$ cat config.mk
export PLATFORM = ihp-sg13g2
export DESIGN_NAME = dynamic_pattern_det_flat
export DESIGN_NICKNAME = d
export VERILOG_FILES = /design/src/rtl/dynamic_pattern_det_if.sv /design/src/rtl/dynamic_pattern_det.sv /design/src/flat_wrapper.sv
export SDC_FILE = /design/constraint.sdc
export NUM_CORES = 1
export LEC_CHECK = 0
export BUFFER_PORTS_ARGS = -buffer_cell sg13g2_buf_4
export CAP_MARGIN = 20
export CORE_ASPECT_RATIO = 0.5
export CORE_UTILIZATION = 47
export DETAILED_ROUTE_END_ITERATION = 10
export HOLD_SLACK_MARGIN = 0.1
export PLACE_DENSITY = 0.72
export SYNTH_ARGS = -nofsm -noshare
export SYNTH_HDL_FRONTEND = slang
export SYNTH_SLANG_ARGS = --single-unit
$ cat constraint.sdc
create_clock -name clk -period 1.5 [get_ports clk]
set_input_delay 0.15 -clock clk [delete_from_list [all_inputs] [get_ports clk]]
set_output_delay 0.15 -clock clk [all_outputs]
set_load 0.01 [all_outputs]
$ cat src/rtl/dynamic_pattern_det_if.sv
// Configuration, stream and status signals of the runtime-programmable pattern detector.
// master drives configuration and data; slave is the detector.
interface dynamic_pattern_det_if #(
  parameter int MAX_LEN = 16,
  parameter int LEN_W   = 5,
  parameter int CNT_W   = 8
);
  logic               cfg_we;
  logic [MAX_LEN-1:0] cfg_pattern;
  logic [LEN_W-1:0]   cfg_len;
  logic               cfg_overlap;
  logic               data_valid;
  logic               data_in;
  logic               cnt_clr;
  logic               pattern_det;
  logic [CNT_W-1:0]   match_count;
  logic               armed;

  modport master (
    output cfg_we, cfg_pattern, cfg_len, cfg_overlap, data_valid, data_in, cnt_clr,
    input  pattern_det, match_count, armed
  );

  modport slave (
    input  cfg_we, cfg_pattern, cfg_len, cfg_overlap, data_valid, data_in, cnt_clr,
    output pattern_det, match_count, armed
  );
endinterface

$ cat src/rtl/dynamic_pattern_det.sv
// Serial pattern detector with a runtime-loaded pattern, length and overlap mode.
// Emits a registered one-cycle pulse per match and keeps a saturating match count.
module dynamic_pattern_det #(
  parameter int MAX_LEN = 16,
  parameter int LEN_W   = 5,
  parameter int CNT_W   = 8
) (
  input logic                  clk,
  input logic                  rst,
  dynamic_pattern_det_if.slave bus
);

  typedef enum logic [1:0] {StIdle, StFill, StMatch} state_e;

  state_e             state_q;
  logic [MAX_LEN-1:0] pat_q, hist_q;
  logic [LEN_W-1:0]   len_q, fill_q;
  logic               ovl_q, det_q, armed_q;
  logic [CNT_W-1:0]   cnt_q;

  logic [MAX_LEN-1:0] hist_shift, mask;
  logic [LEN_W-1:0]   fill_inc;
  logic               accept, hit, cfg_ok;

  always_comb begin
    hist_shift = {hist_q[MAX_LEN-2:0], bus.data_in};
    fill_inc   = (fill_q < len_q) ? fill_q + LEN_W'(1) : len_q;
    for (int i = 0; i < MAX_LEN; i++) begin
      mask[i] = (LEN_W'(i) < len_q);
    end
    cfg_ok = (bus.cfg_len != '0) && (int'(bus.cfg_len) <= MAX_LEN);
    // A configuration write in the same cycle discards the data bit.
    accept = bus.data_valid && (state_q != StIdle) && !bus.cfg_we;
    hit    = accept && (((hist_shift ^ pat_q) & mask) == '0) && (fill_inc == len_q);
  end

  always_ff @(posedge clk or negedge rst) begin
    if (!rst) begin
      state_q <= StIdle;
      pat_q   <= '0;
      len_q   <= '0;
      ovl_q   <= 1'b0;
      hist_q  <= '0;
      fill_q  <= '0;
      det_q   <= 1'b0;
      armed_q <= 1'b0;
      cnt_q   <= '0;
    end else begin
      det_q <= 1'b0;
      if (bus.cfg_we) begin
        pat_q   <= bus.cfg_pattern;
        len_q   <= bus.cfg_len;
        ovl_q   <= bus.cfg_overlap;
        hist_q  <= '0;
        fill_q  <= '0;
        state_q <= cfg_ok ? StFill : StIdle;
        armed_q <= cfg_ok;
      end else if (accept) begin
        hist_q <= hist_shift;
        if (hit) begin
          det_q <= 1'b1;
          if (ovl_q) begin
            fill_q  <= fill_inc;
            state_q <= StMatch;
          end else begin
            // Restart filling so no bit of this match is reused.
            fill_q  <= '0;
            state_q <= StFill;
          end
        end else begin
          fill_q  <= fill_inc;
          state_q <= (fill_inc == len_q) ? StMatch : StFill;
        end
      end

      if (bus.cnt_clr) begin
        cnt_q <= '0;
      end else if (hit && (cnt_q != '1)) begin
        cnt_q <= cnt_q + CNT_W'(1);
      end
    end
  end

  assign bus.pattern_det = det_q;
  assign bus.match_count = cnt_q;
  assign bus.armed       = armed_q;

endmodule

$ cat src/flat_wrapper.sv
// flat-port wrapper written by rule: the top's interface ports become plain ports
module dynamic_pattern_det_flat 
#(
  parameter int MAX_LEN = 16,
  parameter int LEN_W   = 5,
  parameter int CNT_W   = 8
)
  (clk, rst, bus_cfg_we, bus_cfg_pattern, bus_cfg_len, bus_cfg_overlap, bus_data_valid, bus_data_in, bus_cnt_clr, bus_pattern_det, bus_match_count, bus_armed);
  dynamic_pattern_det_if #(.MAX_LEN(MAX_LEN), .LEN_W(LEN_W), .CNT_W(CNT_W)) bus_i ();
  input logic clk;
  input logic rst;
  input wire logic [$bits(bus_i.cfg_we)-1:0] bus_cfg_we;
  input wire logic [$bits(bus_i.cfg_pattern)-1:0] bus_cfg_pattern;
  input wire logic [$bits(bus_i.cfg_len)-1:0] bus_cfg_len;
  input wire logic [$bits(bus_i.cfg_overlap)-1:0] bus_cfg_overlap;
  input wire logic [$bits(bus_i.data_valid)-1:0] bus_data_valid;
  input wire logic [$bits(bus_i.data_in)-1:0] bus_data_in;
  input wire logic [$bits(bus_i.cnt_clr)-1:0] bus_cnt_clr;
  output wire logic [$bits(bus_i.pattern_det)-1:0] bus_pattern_det;
  output wire logic [$bits(bus_i.match_count)-1:0] bus_match_count;
  output wire logic [$bits(bus_i.armed)-1:0] bus_armed;
  assign bus_i.cfg_we = bus_cfg_we;
  assign bus_i.cfg_pattern = bus_cfg_pattern;
  assign bus_i.cfg_len = bus_cfg_len;
  assign bus_i.cfg_overlap = bus_cfg_overlap;
  assign bus_i.data_valid = bus_data_valid;
  assign bus_i.data_in = bus_data_in;
  assign bus_i.cnt_clr = bus_cnt_clr;
  assign bus_pattern_det = bus_i.pattern_det;
  assign bus_match_count = bus_i.match_count;
  assign bus_armed = bus_i.armed;
  dynamic_pattern_det #(.MAX_LEN(MAX_LEN), .LEN_W(LEN_W), .CNT_W(CNT_W)) u_core (.clk(clk), .rst(rst), .bus(bus_i));
endmodule
==> run metrics, run 1 <==
outcome=finished, violations left; violated checks=negative setup slack; Synth Flop Type=dfrbpq_1; vias in the first global route=roughly 2,400; Leak=276.3 nW; Synth top cells by count=dfrbpq_1, inv_1, a22oi_1, nand2_1, mux2_1; Worst Hold Class=in -> reg; Die X=180.0 um; fin area=6098 um2; Routed WL=8.992 mm; Net Sw Frac=17.00%; drt pass-1 iters=5; Vias/cell=6.210; Net Sw Power=0.5427 mW; clock power share=~25%; num rows=18; final net count=394; top area cells in the synthesized netlist=dfrbpq_1, mux2_1, xnor2_1; max-fanout violation count=0; fmax=656.4 MHz; Final Setup Violations=3; crit path max fanout=6; register area share after synthesis=53.57%; unrepaired setup endpoints after global routing=true; post-synth top area share=53.57%; clk slew on worst S/H paths=0.03 ns; min Tclk post-route=1.523 ns; final period utilization=101.6%; WP data required=1.55 ns; grt ovf=0; sequential power share=64.8%; startpoint types=register; Metal4 wire len=230 um; grt Metal2 use=15.84%; fill cell count=~490; Final Power=3.192 mW; die area=19,340 um2; IO buf count=37; YS warnings=1; GR Util Metal4=less than 1%; Area growth syn-to-layout=23.48%; Cells after Synth=around 270; Comb power frac=10.7%; average size of a mapped cell=18.09 um2; Longest Clk Path Bufs=2; initial antenna violation count=0; CP Class=reg -> reg; Critical Path AT=1.57 ns; Max Slew Vio Count=0; GRT Resource Usage Total=6.654%; most common cell in the synthesized netlist=dfrbpq_1; Max Cap Viol=0; CTS tree=done; wire length of the first global-routing pass=14.50 mm; Metal2 wire length=between 4 and 5 mm; share of cells above drive strength 1=roughly 21%; GP Congestion=0.4838; CP Capture Type=register; syn_nets=301; most used routing layer=Metal2; CTS HTree Levels=3; area post-placement=around 5700 um2; Power Density=around 520 nW/um2; maximum VDD drop=just under 6 mV; DRC Markers=0; Sum Neg Setup Slack=-0.03816 ns; worst skew pair latency=0.18 ns; clock root cell=buf_8; Die Ht=107.5 um; clk_skew=a little over 0.003 ns; register area=2660 um2; CORE AREA=9830 um2; cell accounting for the most synthesized area=dfrbpq_1; Yosys cell types=27; DRT iter0 DRCs=about 90; Multi-input gate area=roughly 2100 um2; Ant. Diodes=0; worst rel slew slack=86.76%; Starting Density=50.24%; FF+latch count, synth=54; Final Hold Viols=0; Metal3 WL=~4.2 mm; fin util=62.03%; Via Count=2,273; # Taps=0; Final ANT Viol Nets=0; Layout Cells excl Fill=366; pin count of the biggest net entering global routing=9; Post-DP HPWL=6.942 mm; total CTS buffers=9; io pins=38; Worst Tran Pin Value=about 0.33 ns; synthesized cell area=4939 um2; fin worst setup slack=-0.02343 ns; Place WS=-0.01907 ns; Metal3 Resource Use GR=11.24%; number of clock sinks=54; Internal=2.649 mW; WL per Instance=approximately 25 um; hold_ws=0.1300 ns; Inst Count DP=roughly 350
## registers in the layout, indices dropped and copies added (netlist names)
signal and count:
u_core.pat_q 16, u_core.hist_q 15, u_core.bus.match_count 8, u_core.len_q 5, u_core.state_q 2, u_core.ovl_q 1, u_core.fill_q 5, u_core.bus.armed 1
u_core.bus.pattern_det 1
## what timing repair did
item | CTS | global route
pin swaps | 9 | 17
resized for setup | 6 | 19
hold buffers | 0 | 0
setup buffers | 3 | 4
setup endpoints to repair | 9 | 15
## layout by cell type (no fill, tap or decap), types with 9 or more instances in the layout
cell	instances
mux2_1	20
nor2b_1	9
dfrbpq_1	46
buf_8	11
xnor2_1	18
inv_1	26
a22oi_1	22
nor2_1	11
buf_2	9
nand2_1	21
buf_1	42
a21oi_1	14
buf_4	39
o21ai_1	13
## routing by layer
metal   up-vias  part of all wire (%)
Metal1     1181                     -
Metal2     1044                    51
Metal3       48                    47
Metal4        0                   2.6
Metal5        -                     0
## layout make-up
cell class	count	area share, %
inverters	26	2.380
flip-flops and latches	54	43.62
multi-input cells	183	33.95
clock inverters	2	0.1785
clock buffers	9	3.481
repair buffers	92	16.39
## logic make-up after synthesis
group / Yosys count / share of synthesized area [%]
and+or+nand+nor: 78 / 13.89
AOI/OAI and AO/OA: 58 / 12.26
DFF: 54 / 53.57
xor gates and xnor gates: 25 / 7.349
buffers and inverters: 36 / 4.777
muxes: 22 / 8.157
## worst max-delay path, stage by stage, from the launching register on
cell and delay (ns):
dfrbpq_1 0.24, nor2b_1 0.15, nand2b_1 0.10, a221oi_1 0.07, buf_2 0.11, o21ai_1 0.17, a21oi_1 0.13, a21oi_2 0.12
buf_2 0.12, nand4_1 0.11, a21oi_1 0.08
## worst paths after layout
check,from,to,slack [ns],cells past startpoint
worst max-delay path,u_core.len_q[0]$_DFFE_PN0P_,u_core.fill_q[4]$_DFFE_PN0P_,-0.02,10
worst min-delay path,bus_cnt_clr,u_core.bus.match_count[3]$_DFFE_PN0P_,0.13,2
worst max register to register,u_core.len_q[0]$_DFFE_PN0P_,u_core.fill_q[4]$_DFFE_PN0P_,-0.02,10
worst min register to register,u_core.state_q[0]$_DFFE_PN0P_,u_core.state_q[0]$_DFFE_PN0P_,0.31,2
max in group asynchronous,rst,u_core.bus.match_count[2]$_DFFE_PN0P_,0.84,3
min in group asynchronous,rst,u_core.pat_q[4]$_DFFE_PN0P_,0.36,2
## power by group through the flow
stage,Sequential [mW],Combinational [mW],Clock (mW)
floorplan,2.07,0.183,0
global placement,2.08,0.308,0
detailed placement,2.08,0.317,0
CTS,2.06,0.323,0.806
global route,2.07,0.377,0.856
finish,2.07,0.342,0.782
No activity file was read; power rests on OpenSTA's default activity.
==> inputs of run 2 (changes only) <==
Settings changed: ABC_AREA set to 1, ABC_CLOCK_PERIOD_IN_PS set to 1500.
==> run metrics, run 2 <==
post-synth top area share=51.32% (was 53.57%); Die X=183.1 um (was 180.0 um); Internal=2.647 mW (was 2.649 mW); CTS tree=done (unchanged); GRT Resource Usage Total=6.685% (was 6.654%); register area share after synthesis=51.32% (was 53.57%); IO buf count=37 (unchanged); clk slew on worst S/H paths=0.03 ns (about the same); Final Power=3.247 mW (was 3.192 mW); Longest Clk Path Bufs=2 (unchanged); sequential power share=64.2% (was 64.8%); Critical Path AT=1.52 ns (was 1.57 ns); Synth Flop Type=dfrbpq_1 (unchanged); max-fanout violation count=0 (unchanged); Net Sw Frac=18.48% (was 17.00%); Final Setup Violations=0 (was 3); Power Density=520.5 nW/um2 (was 523.5 nW/um2); maximum VDD drop=6.211 mV (was 5.959 mV); Final Hold Viols=0 (unchanged); YS warnings=1 (unchanged); Metal3 WL=4.117 mm (was 4.210 mm); drt pass-1 iters=4 (was 5); Post-DP HPWL=7.476 mm (was 6.942 mm); FF+latch count, synth=54 (unchanged); fin worst setup slack=0.03763 ns (was -0.02343 ns); share of cells above drive strength 1=22.12% (was 20.77%); syn_nets=364 (was 301); Metal4 wire len=339 um (was 230 um); Metal2 wire length=5.401 mm (was 4.552 mm); final net count=444 (was 394); Ant. Diodes=0 (unchanged); fmax=683.8 MHz (was 656.4 MHz); CP Capture Type=register (unchanged); startpoint types=register (unchanged); Routed WL=9.859 mm (was 8.992 mm); total CTS buffers=9 (unchanged); crit path max fanout=7 (was 6); CORE AREA=10,620 um2 (was 9830 um2); CTS HTree Levels=3 (unchanged); most common cell after layout, fill and taps aside=nand2_1 (was dfrbpq_1); Net Sw Power=0.6000 mW (was 0.5427 mW); max reg flops=16 (unchanged); # Taps=0 (unchanged); Final ANT Viol Nets=0 (unchanged); average size of a mapped cell=15.34 um2 (was 18.09 um2); most common cell in the synthesized netlist=nand2_1 (was dfrbpq_1); WP data required=1.56 ns (was 1.55 ns); CP Class=reg -> reg (unchanged); die area=19,970 um2 (was 19,340 um2); path depth of the worst reg2reg path=12 (was 10); Comb power frac=11.5% (was 10.7%); WL per Instance=23.70 um (was 24.57 um); Vias/cell=5.930 (was 6.210); clock power share=24.3% (was 24.5%); most frequent cells in the layout=nand2_1, dfrbpq_1, buf_1, o21ai_1, buf_4 (was dfrbpq_1, buf_1, buf_4, inv_1, a22oi_1); vias in the first global route=2,488 (was 2,437); worst skew pair latency=0.18 ns (about the same); Max Slew Vio Count=0 (unchanged); Place WS=-0.009028 ns (was -0.01907 ns); DRT iter0 DRCs=187 (was 91); DRC Markers=0 (unchanged); Worst Hold Class=in -> reg (unchanged); num rows=19 (was 18); hold path depth=3 (was 2); Multi-input gate area=2306 um2 (was 2070 um2); register area=2662 um2 (was 2660 um2); number of clock sinks=54 (unchanged); worst rel slew slack=91.27% (was 86.76%); Yosys cell types=25 (was 27); Biggest register=u_core.pat_q (unchanged); final period utilization=97.49% (was 101.6%); GP Congestion=0.4694 (was 0.4838); outcome=complete, no violations (was finished, violations left); initial antenna violation count=0 (unchanged); io pins=38 (unchanged); clk_skew=0.003126 ns (was 0.003056 ns); Starting Density=48.55% (was 50.24%); cell accounting for the most synthesized area=dfrbpq_1 (unchanged); pin count of the biggest net entering global routing=9 (unchanged); fill cell count=575 (was 489); grt ovf=0 (unchanged); Worst Tran Pin Value=0.2188 ns (was 0.3320 ns); min Tclk post-route=1.462 ns (was 1.523 ns); Synth top cells by count=nand2_1, dfrbpq_1, o21ai_1, inv_1, nand3_1 (was dfrbpq_1, inv_1, a22oi_1, nand2_1, mux2_1); CTS Hold Buffers Added=0 (unchanged); clock root cell=buf_8 (unchanged); Area growth syn-to-layout=21.01% (was 23.48%); top area cells in the synthesized netlist=dfrbpq_1, nand2_1, o21ai_1 (was dfrbpq_1, mux2_1, xnor2_1); Cells after Synth=336 (was 273); Max Cap Viol=0 (unchanged); Leak=310.0 nW (was 276.3 nW); wire length of the first global-routing pass=15.60 mm (was 14.50 mm); Via Count=2,467 (was 2,273); Die Ht=109.1 um (was 107.5 um); unrepaired setup endpoints after global routing=true (unchanged); synthesized cell area=5155 um2 (was 4939 um2)
## run 2: cell count changes after synthesis, sizes merged, moves of 7 or more
| cell | delta |
|---|---|
| nand3 | +23 |
| xnor2 | -13 |
| nor2 | +14 |
| o21ai | +25 |
| nand4 | -7 |
| inv | +9 |
| mux2 | -7 |
| nor2b | -8 |
| a22oi | -21 |
| nand2 | +63 |
## run 2: cell type report
class | count | share of cell area (%)
Sequential cell | 54 | 42.67
Multi-Input combinational cell | 238 | 36.97
Timing Repair Buffer | 78 | 13.44
Clock buffer | 9 | 3.403
Inverter | 35 | 3.345
Clock inverter | 2 | 0.1745
## run 2: through the flow
stage                     area (um2)  std cells  hold slack (ns)  setup TNS [ns]  utilization (%)
final                           6238        416           0.1369               0            58.75
after global routing            6238        416           0.1218         -0.6103            58.75
after CTS                       6040        403           0.1260               0            56.89
after detailed placement        5813        392           0.2939        -0.01964            54.75
after global placement          5813        392           0.2822               0            54.75
after floorplan                 5155        336           0.2456               0                -
## run 2: timing repair
item	4_1_cts	5_1_grt
setup endpoints to repair	4	13
hold endpoints to repair	0	0
gates cloned	0	0
setup buffers	0	13
resized for setup	1	35
pin swaps	0	15
## run 2: cells by family after synthesis
group / Yosys count / share of synthesized area (%)
buf+inv: 44 / 5.385
simple gates: 155 / 24.04
flops: 54 / 51.32
mux: 15 / 5.280
compound gates: 51 / 9.186
xor+xnor: 17 / 4.787
## run 2: final timing paths
path / to / slack [ns] / startpoint
setup / recovery: u_core.bus.match_count[2]$_DFFE_PN0P_ / 0.04 / u_core.fill_q[0]$_DFFE_PN0P_
hold / removal: u_core.len_q[1]$_DFFE_PN0P_ / 0.14 / bus_cfg_len[1]
setup reg to reg: u_core.bus.match_count[2]$_DFFE_PN0P_ / 0.04 / u_core.fill_q[0]$_DFFE_PN0P_
hold reg to reg: u_core.ovl_q$_DFFE_PN0P_ / 0.30 / u_core.ovl_q$_DFFE_PN0P_
max in group asynchronous: u_core.pat_q[15]$_DFFE_PN0P_ / 0.78 / rst
min in group asynchronous: u_core.bus.match_count[6]$_DFFE_PN0P_ / 0.19 / rst
## run 2: critical path, stage by stage (launching register included)
cell and delay, ns:
dfrbpq_2 0.22, nand2_2 0.10, buf_1 0.09, nand3_1 0.05
nand3_1 0.11, nor2_2 0.08, nand3_1 0.13, a21oi_2 0.10
and2_2 0.12, nand2_2 0.10, nand2_2 0.13, nand2_2 0.07
nand2_2 0.03
## run 2: routing by layer
metal / vias up / GRT usage, % / part of all wire, %
Metal1: 1301 / - / -
Metal2: 1103 / 17.18 / 55
Metal3: 63 / 10.28 / 42
Metal4: 0 / 0.06755 / 3.4
Metal5: - / 0 / 0
## run 2: power groups by stage
stage | logic [mW] | clock network (mW) | registers, mW
detailed placement | 0.343 | 0 | 2.09
floorplan | 0.214 | 0 | 2.08
global placement | 0.335 | 0 | 2.09
global route | 0.415 | 0.855 | 2.09
CTS | 0.345 | 0.806 | 2.08
finish | 0.373 | 0.789 | 2.09
==> inputs of run 3 (changes only) <==
Settings changed: ABC_CLOCK_PERIOD_IN_PS 1500 to 1410, PLACE_DENSITY 0.72 to 0.69.
Clock period 1.5 ns to 1.41 ns, I/O delays scaled along.
==> run metrics, run 3 (same netlist as run 2, synthesis figures left out) <==
fmax=736.2 MHz (was 683.8 MHz); Starting Density=48.55% (unchanged); Biggest register=u_core.pat_q (unchanged); Power Density=556.6 nW/um2 (was 520.5 nW/um2); Via Count=2,406 (was 2,467); CP Class=reg -> reg (unchanged); pin count of the biggest net entering global routing=9 (unchanged); Net Sw Power=0.6263 mW (was 0.6000 mW); Critical Path AT=1.42 ns (was 1.52 ns); crit-path max cell delay=0.22 ns (about the same); FF-to-FF End=u_core.bus.match_count[0]$_DFFE_PN0P_ (was u_core.bus.match_count[2]$_DFFE_PN0P_); share of cells above drive strength 1=19.13% (was 22.12%); grt ovf=0 (unchanged); Final ANT Viol Nets=0 (unchanged); CTS tree=done (unchanged); worst rel slew slack=90.44% (was 91.27%); Die X=183.1 um (unchanged); initial antenna violation count=0 (unchanged); clk slew on worst S/H paths=0.03 ns (about the same); clock root cell=buf_8 (unchanged); unrepaired setup endpoints after global routing=true (unchanged); sequential power share=64.2% (about the same); num rows=19 (unchanged); Area growth syn-to-layout=19.99% (was 21.01%); max-fanout violation count=0 (unchanged); Worst Hold Class=in -> reg (unchanged); final period utilization=96.34% (was 97.49%); Reg2Reg Setup Slack=0.05 ns (was 0.04 ns); Die Ht=109.1 um (unchanged); Comb power frac=11.3% (was 11.5%); Final Power=3.443 mW (was 3.247 mW); GP Congestion=0.4583 (was 0.4694); WP data required=1.47 ns (was 1.56 ns); total CTS buffers=9 (unchanged); crit path buf inv count=2 (was 1); worst skew pair latency=0.17 ns (was 0.18 ns); clock power share=24.5% (was 24.3%); startpoint types=register (unchanged); CORE AREA=10,620 um2 (unchanged); min Tclk post-route=1.358 ns (was 1.462 ns); Leak=313.3 nW (was 310.0 nW); crit-path most repeated cell=nor2_1 (was nand2_2); hold_ws=0.1309 ns (was 0.1369 ns); CTS HTree Levels=3 (unchanged); Longest Clk Path Bufs=2 (unchanged); IO buf count=37 (unchanged); most common cell after layout, fill and taps aside=nand2_1 (unchanged); DRT iter0 DRCs=170 (was 187); Max Cap Viol=0 (unchanged); Final Setup Violations=0 (unchanged); area post-placement=5891 um2 (was 5813 um2); # Taps=0 (unchanged); maximum VDD drop=7.356 mV (was 6.211 mV); die area=19,970 um2 (unchanged); clk_skew=0.002858 ns (was 0.003126 ns); fin area=6185 um2 (was 6238 um2); Final Hold Viols=0 (unchanged); wire length of the first global-routing pass=15.33 mm (was 15.60 mm); number of clock sinks=54 (unchanged); Ant. Diodes=0 (unchanged); Vias/cell=5.826 (was 5.930); max reg flops=16 (unchanged); Net Sw Frac=18.19% (was 18.48%); cell family with most CP delay=simple AND/OR/NAND/NOR gates (unchanged); fin util=58.25% (was 58.75%); outcome=complete, no violations (unchanged); CP Capture Type=register (unchanged); vias in the first global route=2,435 (was 2,488); Max Slew Vio Count=0 (unchanged); Min-Delay Endpoint=u_core.ovl_q$_DFFE_PN0P_ (was u_core.len_q[1]$_DFFE_PN0P_); register area=2658 um2 (was 2662 um2); Routed WL=9.341 mm (was 9.859 mm); drt pass-1 iters=4 (unchanged); most frequent cells in the layout=nand2_1, dfrbpq_1, o21ai_1, buf_4, buf_1 (was nand2_1, dfrbpq_1, buf_1, o21ai_1, buf_4); final net count=441 (was 444); crit path max-delay cell type=dfrbpq_1 (was dfrbpq_2); DRC Markers=0 (unchanged); WL per Instance=22.62 um (was 23.70 um); GRT Resource Usage Total=6.528% (was 6.685%); Internal=2.816 mW (was 2.647 mW); reg2reg start=u_core.len_q[3]$_DFFE_PN0P_ (was u_core.fill_q[0]$_DFFE_PN0P_); Multi-input gate area=2250 um2 (was 2306 um2); Worst Tran Pin Value=0.2397 ns (was 0.2188 ns); fill cell count=575 (unchanged); crit path max fanout=6 (was 7); critical path cell sequence=nor2_2, inv_2, o21ai_1, nand2_1, nor2_1, nand3_1, a21oi_2, and2_2, nand2_2, buf_2, nor2_1, nor2_1 (was nand2_2, buf_1, nand3_1, nand3_1, nor2_2, nand3_1, a21oi_2, and2_2, nand2_2, nand2_2, nand2_2, nand2_2); path depth of the worst reg2reg path=12 (unchanged); Post-DP HPWL=7.426 mm (was 7.476 mm); hold path depth=3 (unchanged); io pins=38 (unchanged); Hold Path Origin=bus_cfg_overlap (was bus_cfg_len[1])
[run 3: changes by cell type in the layout (fill, tap and decap cells not counted)]
| cell | delta |
|---|---|
| a21oi_1 | +1 |
| a21oi_2 | -1 |
| buf_1 | -7 |
| buf_2 | +2 |
| buf_8 | +2 |
| dfrbpq_1 | +2 |
| dfrbpq_2 | -2 |
| inv_2 | +2 |
| inv_4 | -2 |
| nand2_1 | +13 |
| nand2_2 | -13 |
| nor2_1 | +1 |
| nor2_2 | -1 |
[run 3: per-stage QoR]
step                      setup WS, ns  setup TNS, ns  instances
after floorplan                 0.1621              0        336
after global placement         0.03527              0        398
after detailed placement       0.02459              0        398
after CTS                     0.008408              0        409
after global routing          -0.07717        -0.5856        413
final                          0.05164              0        413
[run 3: power groups by stage]
stage | registers, mW | logic (mW) | clock network [mW]
final | 2.21 | 0.390 | 0.843
after global routing | 2.22 | 0.434 | 0.928
after CTS | 2.20 | 0.384 | 0.864
after detailed placement | 2.22 | 0.383 | 0
after global placement | 2.22 | 0.376 | 0
after floorplan | 2.21 | 0.228 | 0
[run 3: worst min-delay path, stage by stage]
cell,delay (ns)
buf_4,0.06
nand2_1,0.03
o21ai_1,0.04
[run 3: layout make-up]
| cell class | count | share of cell area (%) |
|---|---|---|
| clock inverter | 2 | 0.1760 |
| timing repair buffer | 75 | 13.79 |
| clock buffer | 9 | 3.432 |
| multi-input combinational | 238 | 36.37 |
| sequential | 54 | 42.97 |
| inverter | 35 | 3.256 |
[run 3: layer usage]
| layer | wire [um] | global-route usage, % |
|---|---|---|
| Metal3 | 4310 | 10.97 |
| Metal5 | 0 | 0 |
| Metal4 | 99 | 0 |
| Metal2 | 4930 | 15.63 |
[run 3: how the worst max path moves through the flow]
stage | from | slack (ns) | depth (start not counted) | to
3_3_place_gp | u_core.fill_q[1]$_DFFE_PN0P_ | 0.04 | 11 | u_core.bus.match_count[0]$_DFFE_PN0P_
4_1_cts | u_core.fill_q[1]$_DFFE_PN0P_ | 0.008 | 11 | u_core.bus.match_count[0]$_DFFE_PN0P_
6_report | u_core.len_q[3]$_DFFE_PN0P_ | 0.05 | 12 | u_core.bus.match_count[0]$_DFFE_PN0P_
5_1_grt | u_core.fill_q[0]$_DFFE_PN0P_ | -0.08 | 13 | u_core.bus.match_count[0]$_DFFE_PN0P_
2_1_floorplan | u_core.fill_q[0]$_DFFE_PN0P_ | 0.16 | 11 | u_core.bus.match_count[1]$_DFFE_PN0P_
3_5_place_dp | u_core.fill_q[1]$_DFFE_PN0P_ | 0.02 | 11 | u_core.bus.match_count[0]$_DFFE_PN0P_
[run 3: what timing repair did]
action | 4_1_cts | 5_1_grt
endpoints found under the setup margin | 0 | 15
hold buffers | 0 | 0
resized for setup | 0 | 18
setup buffers | 0 | 4
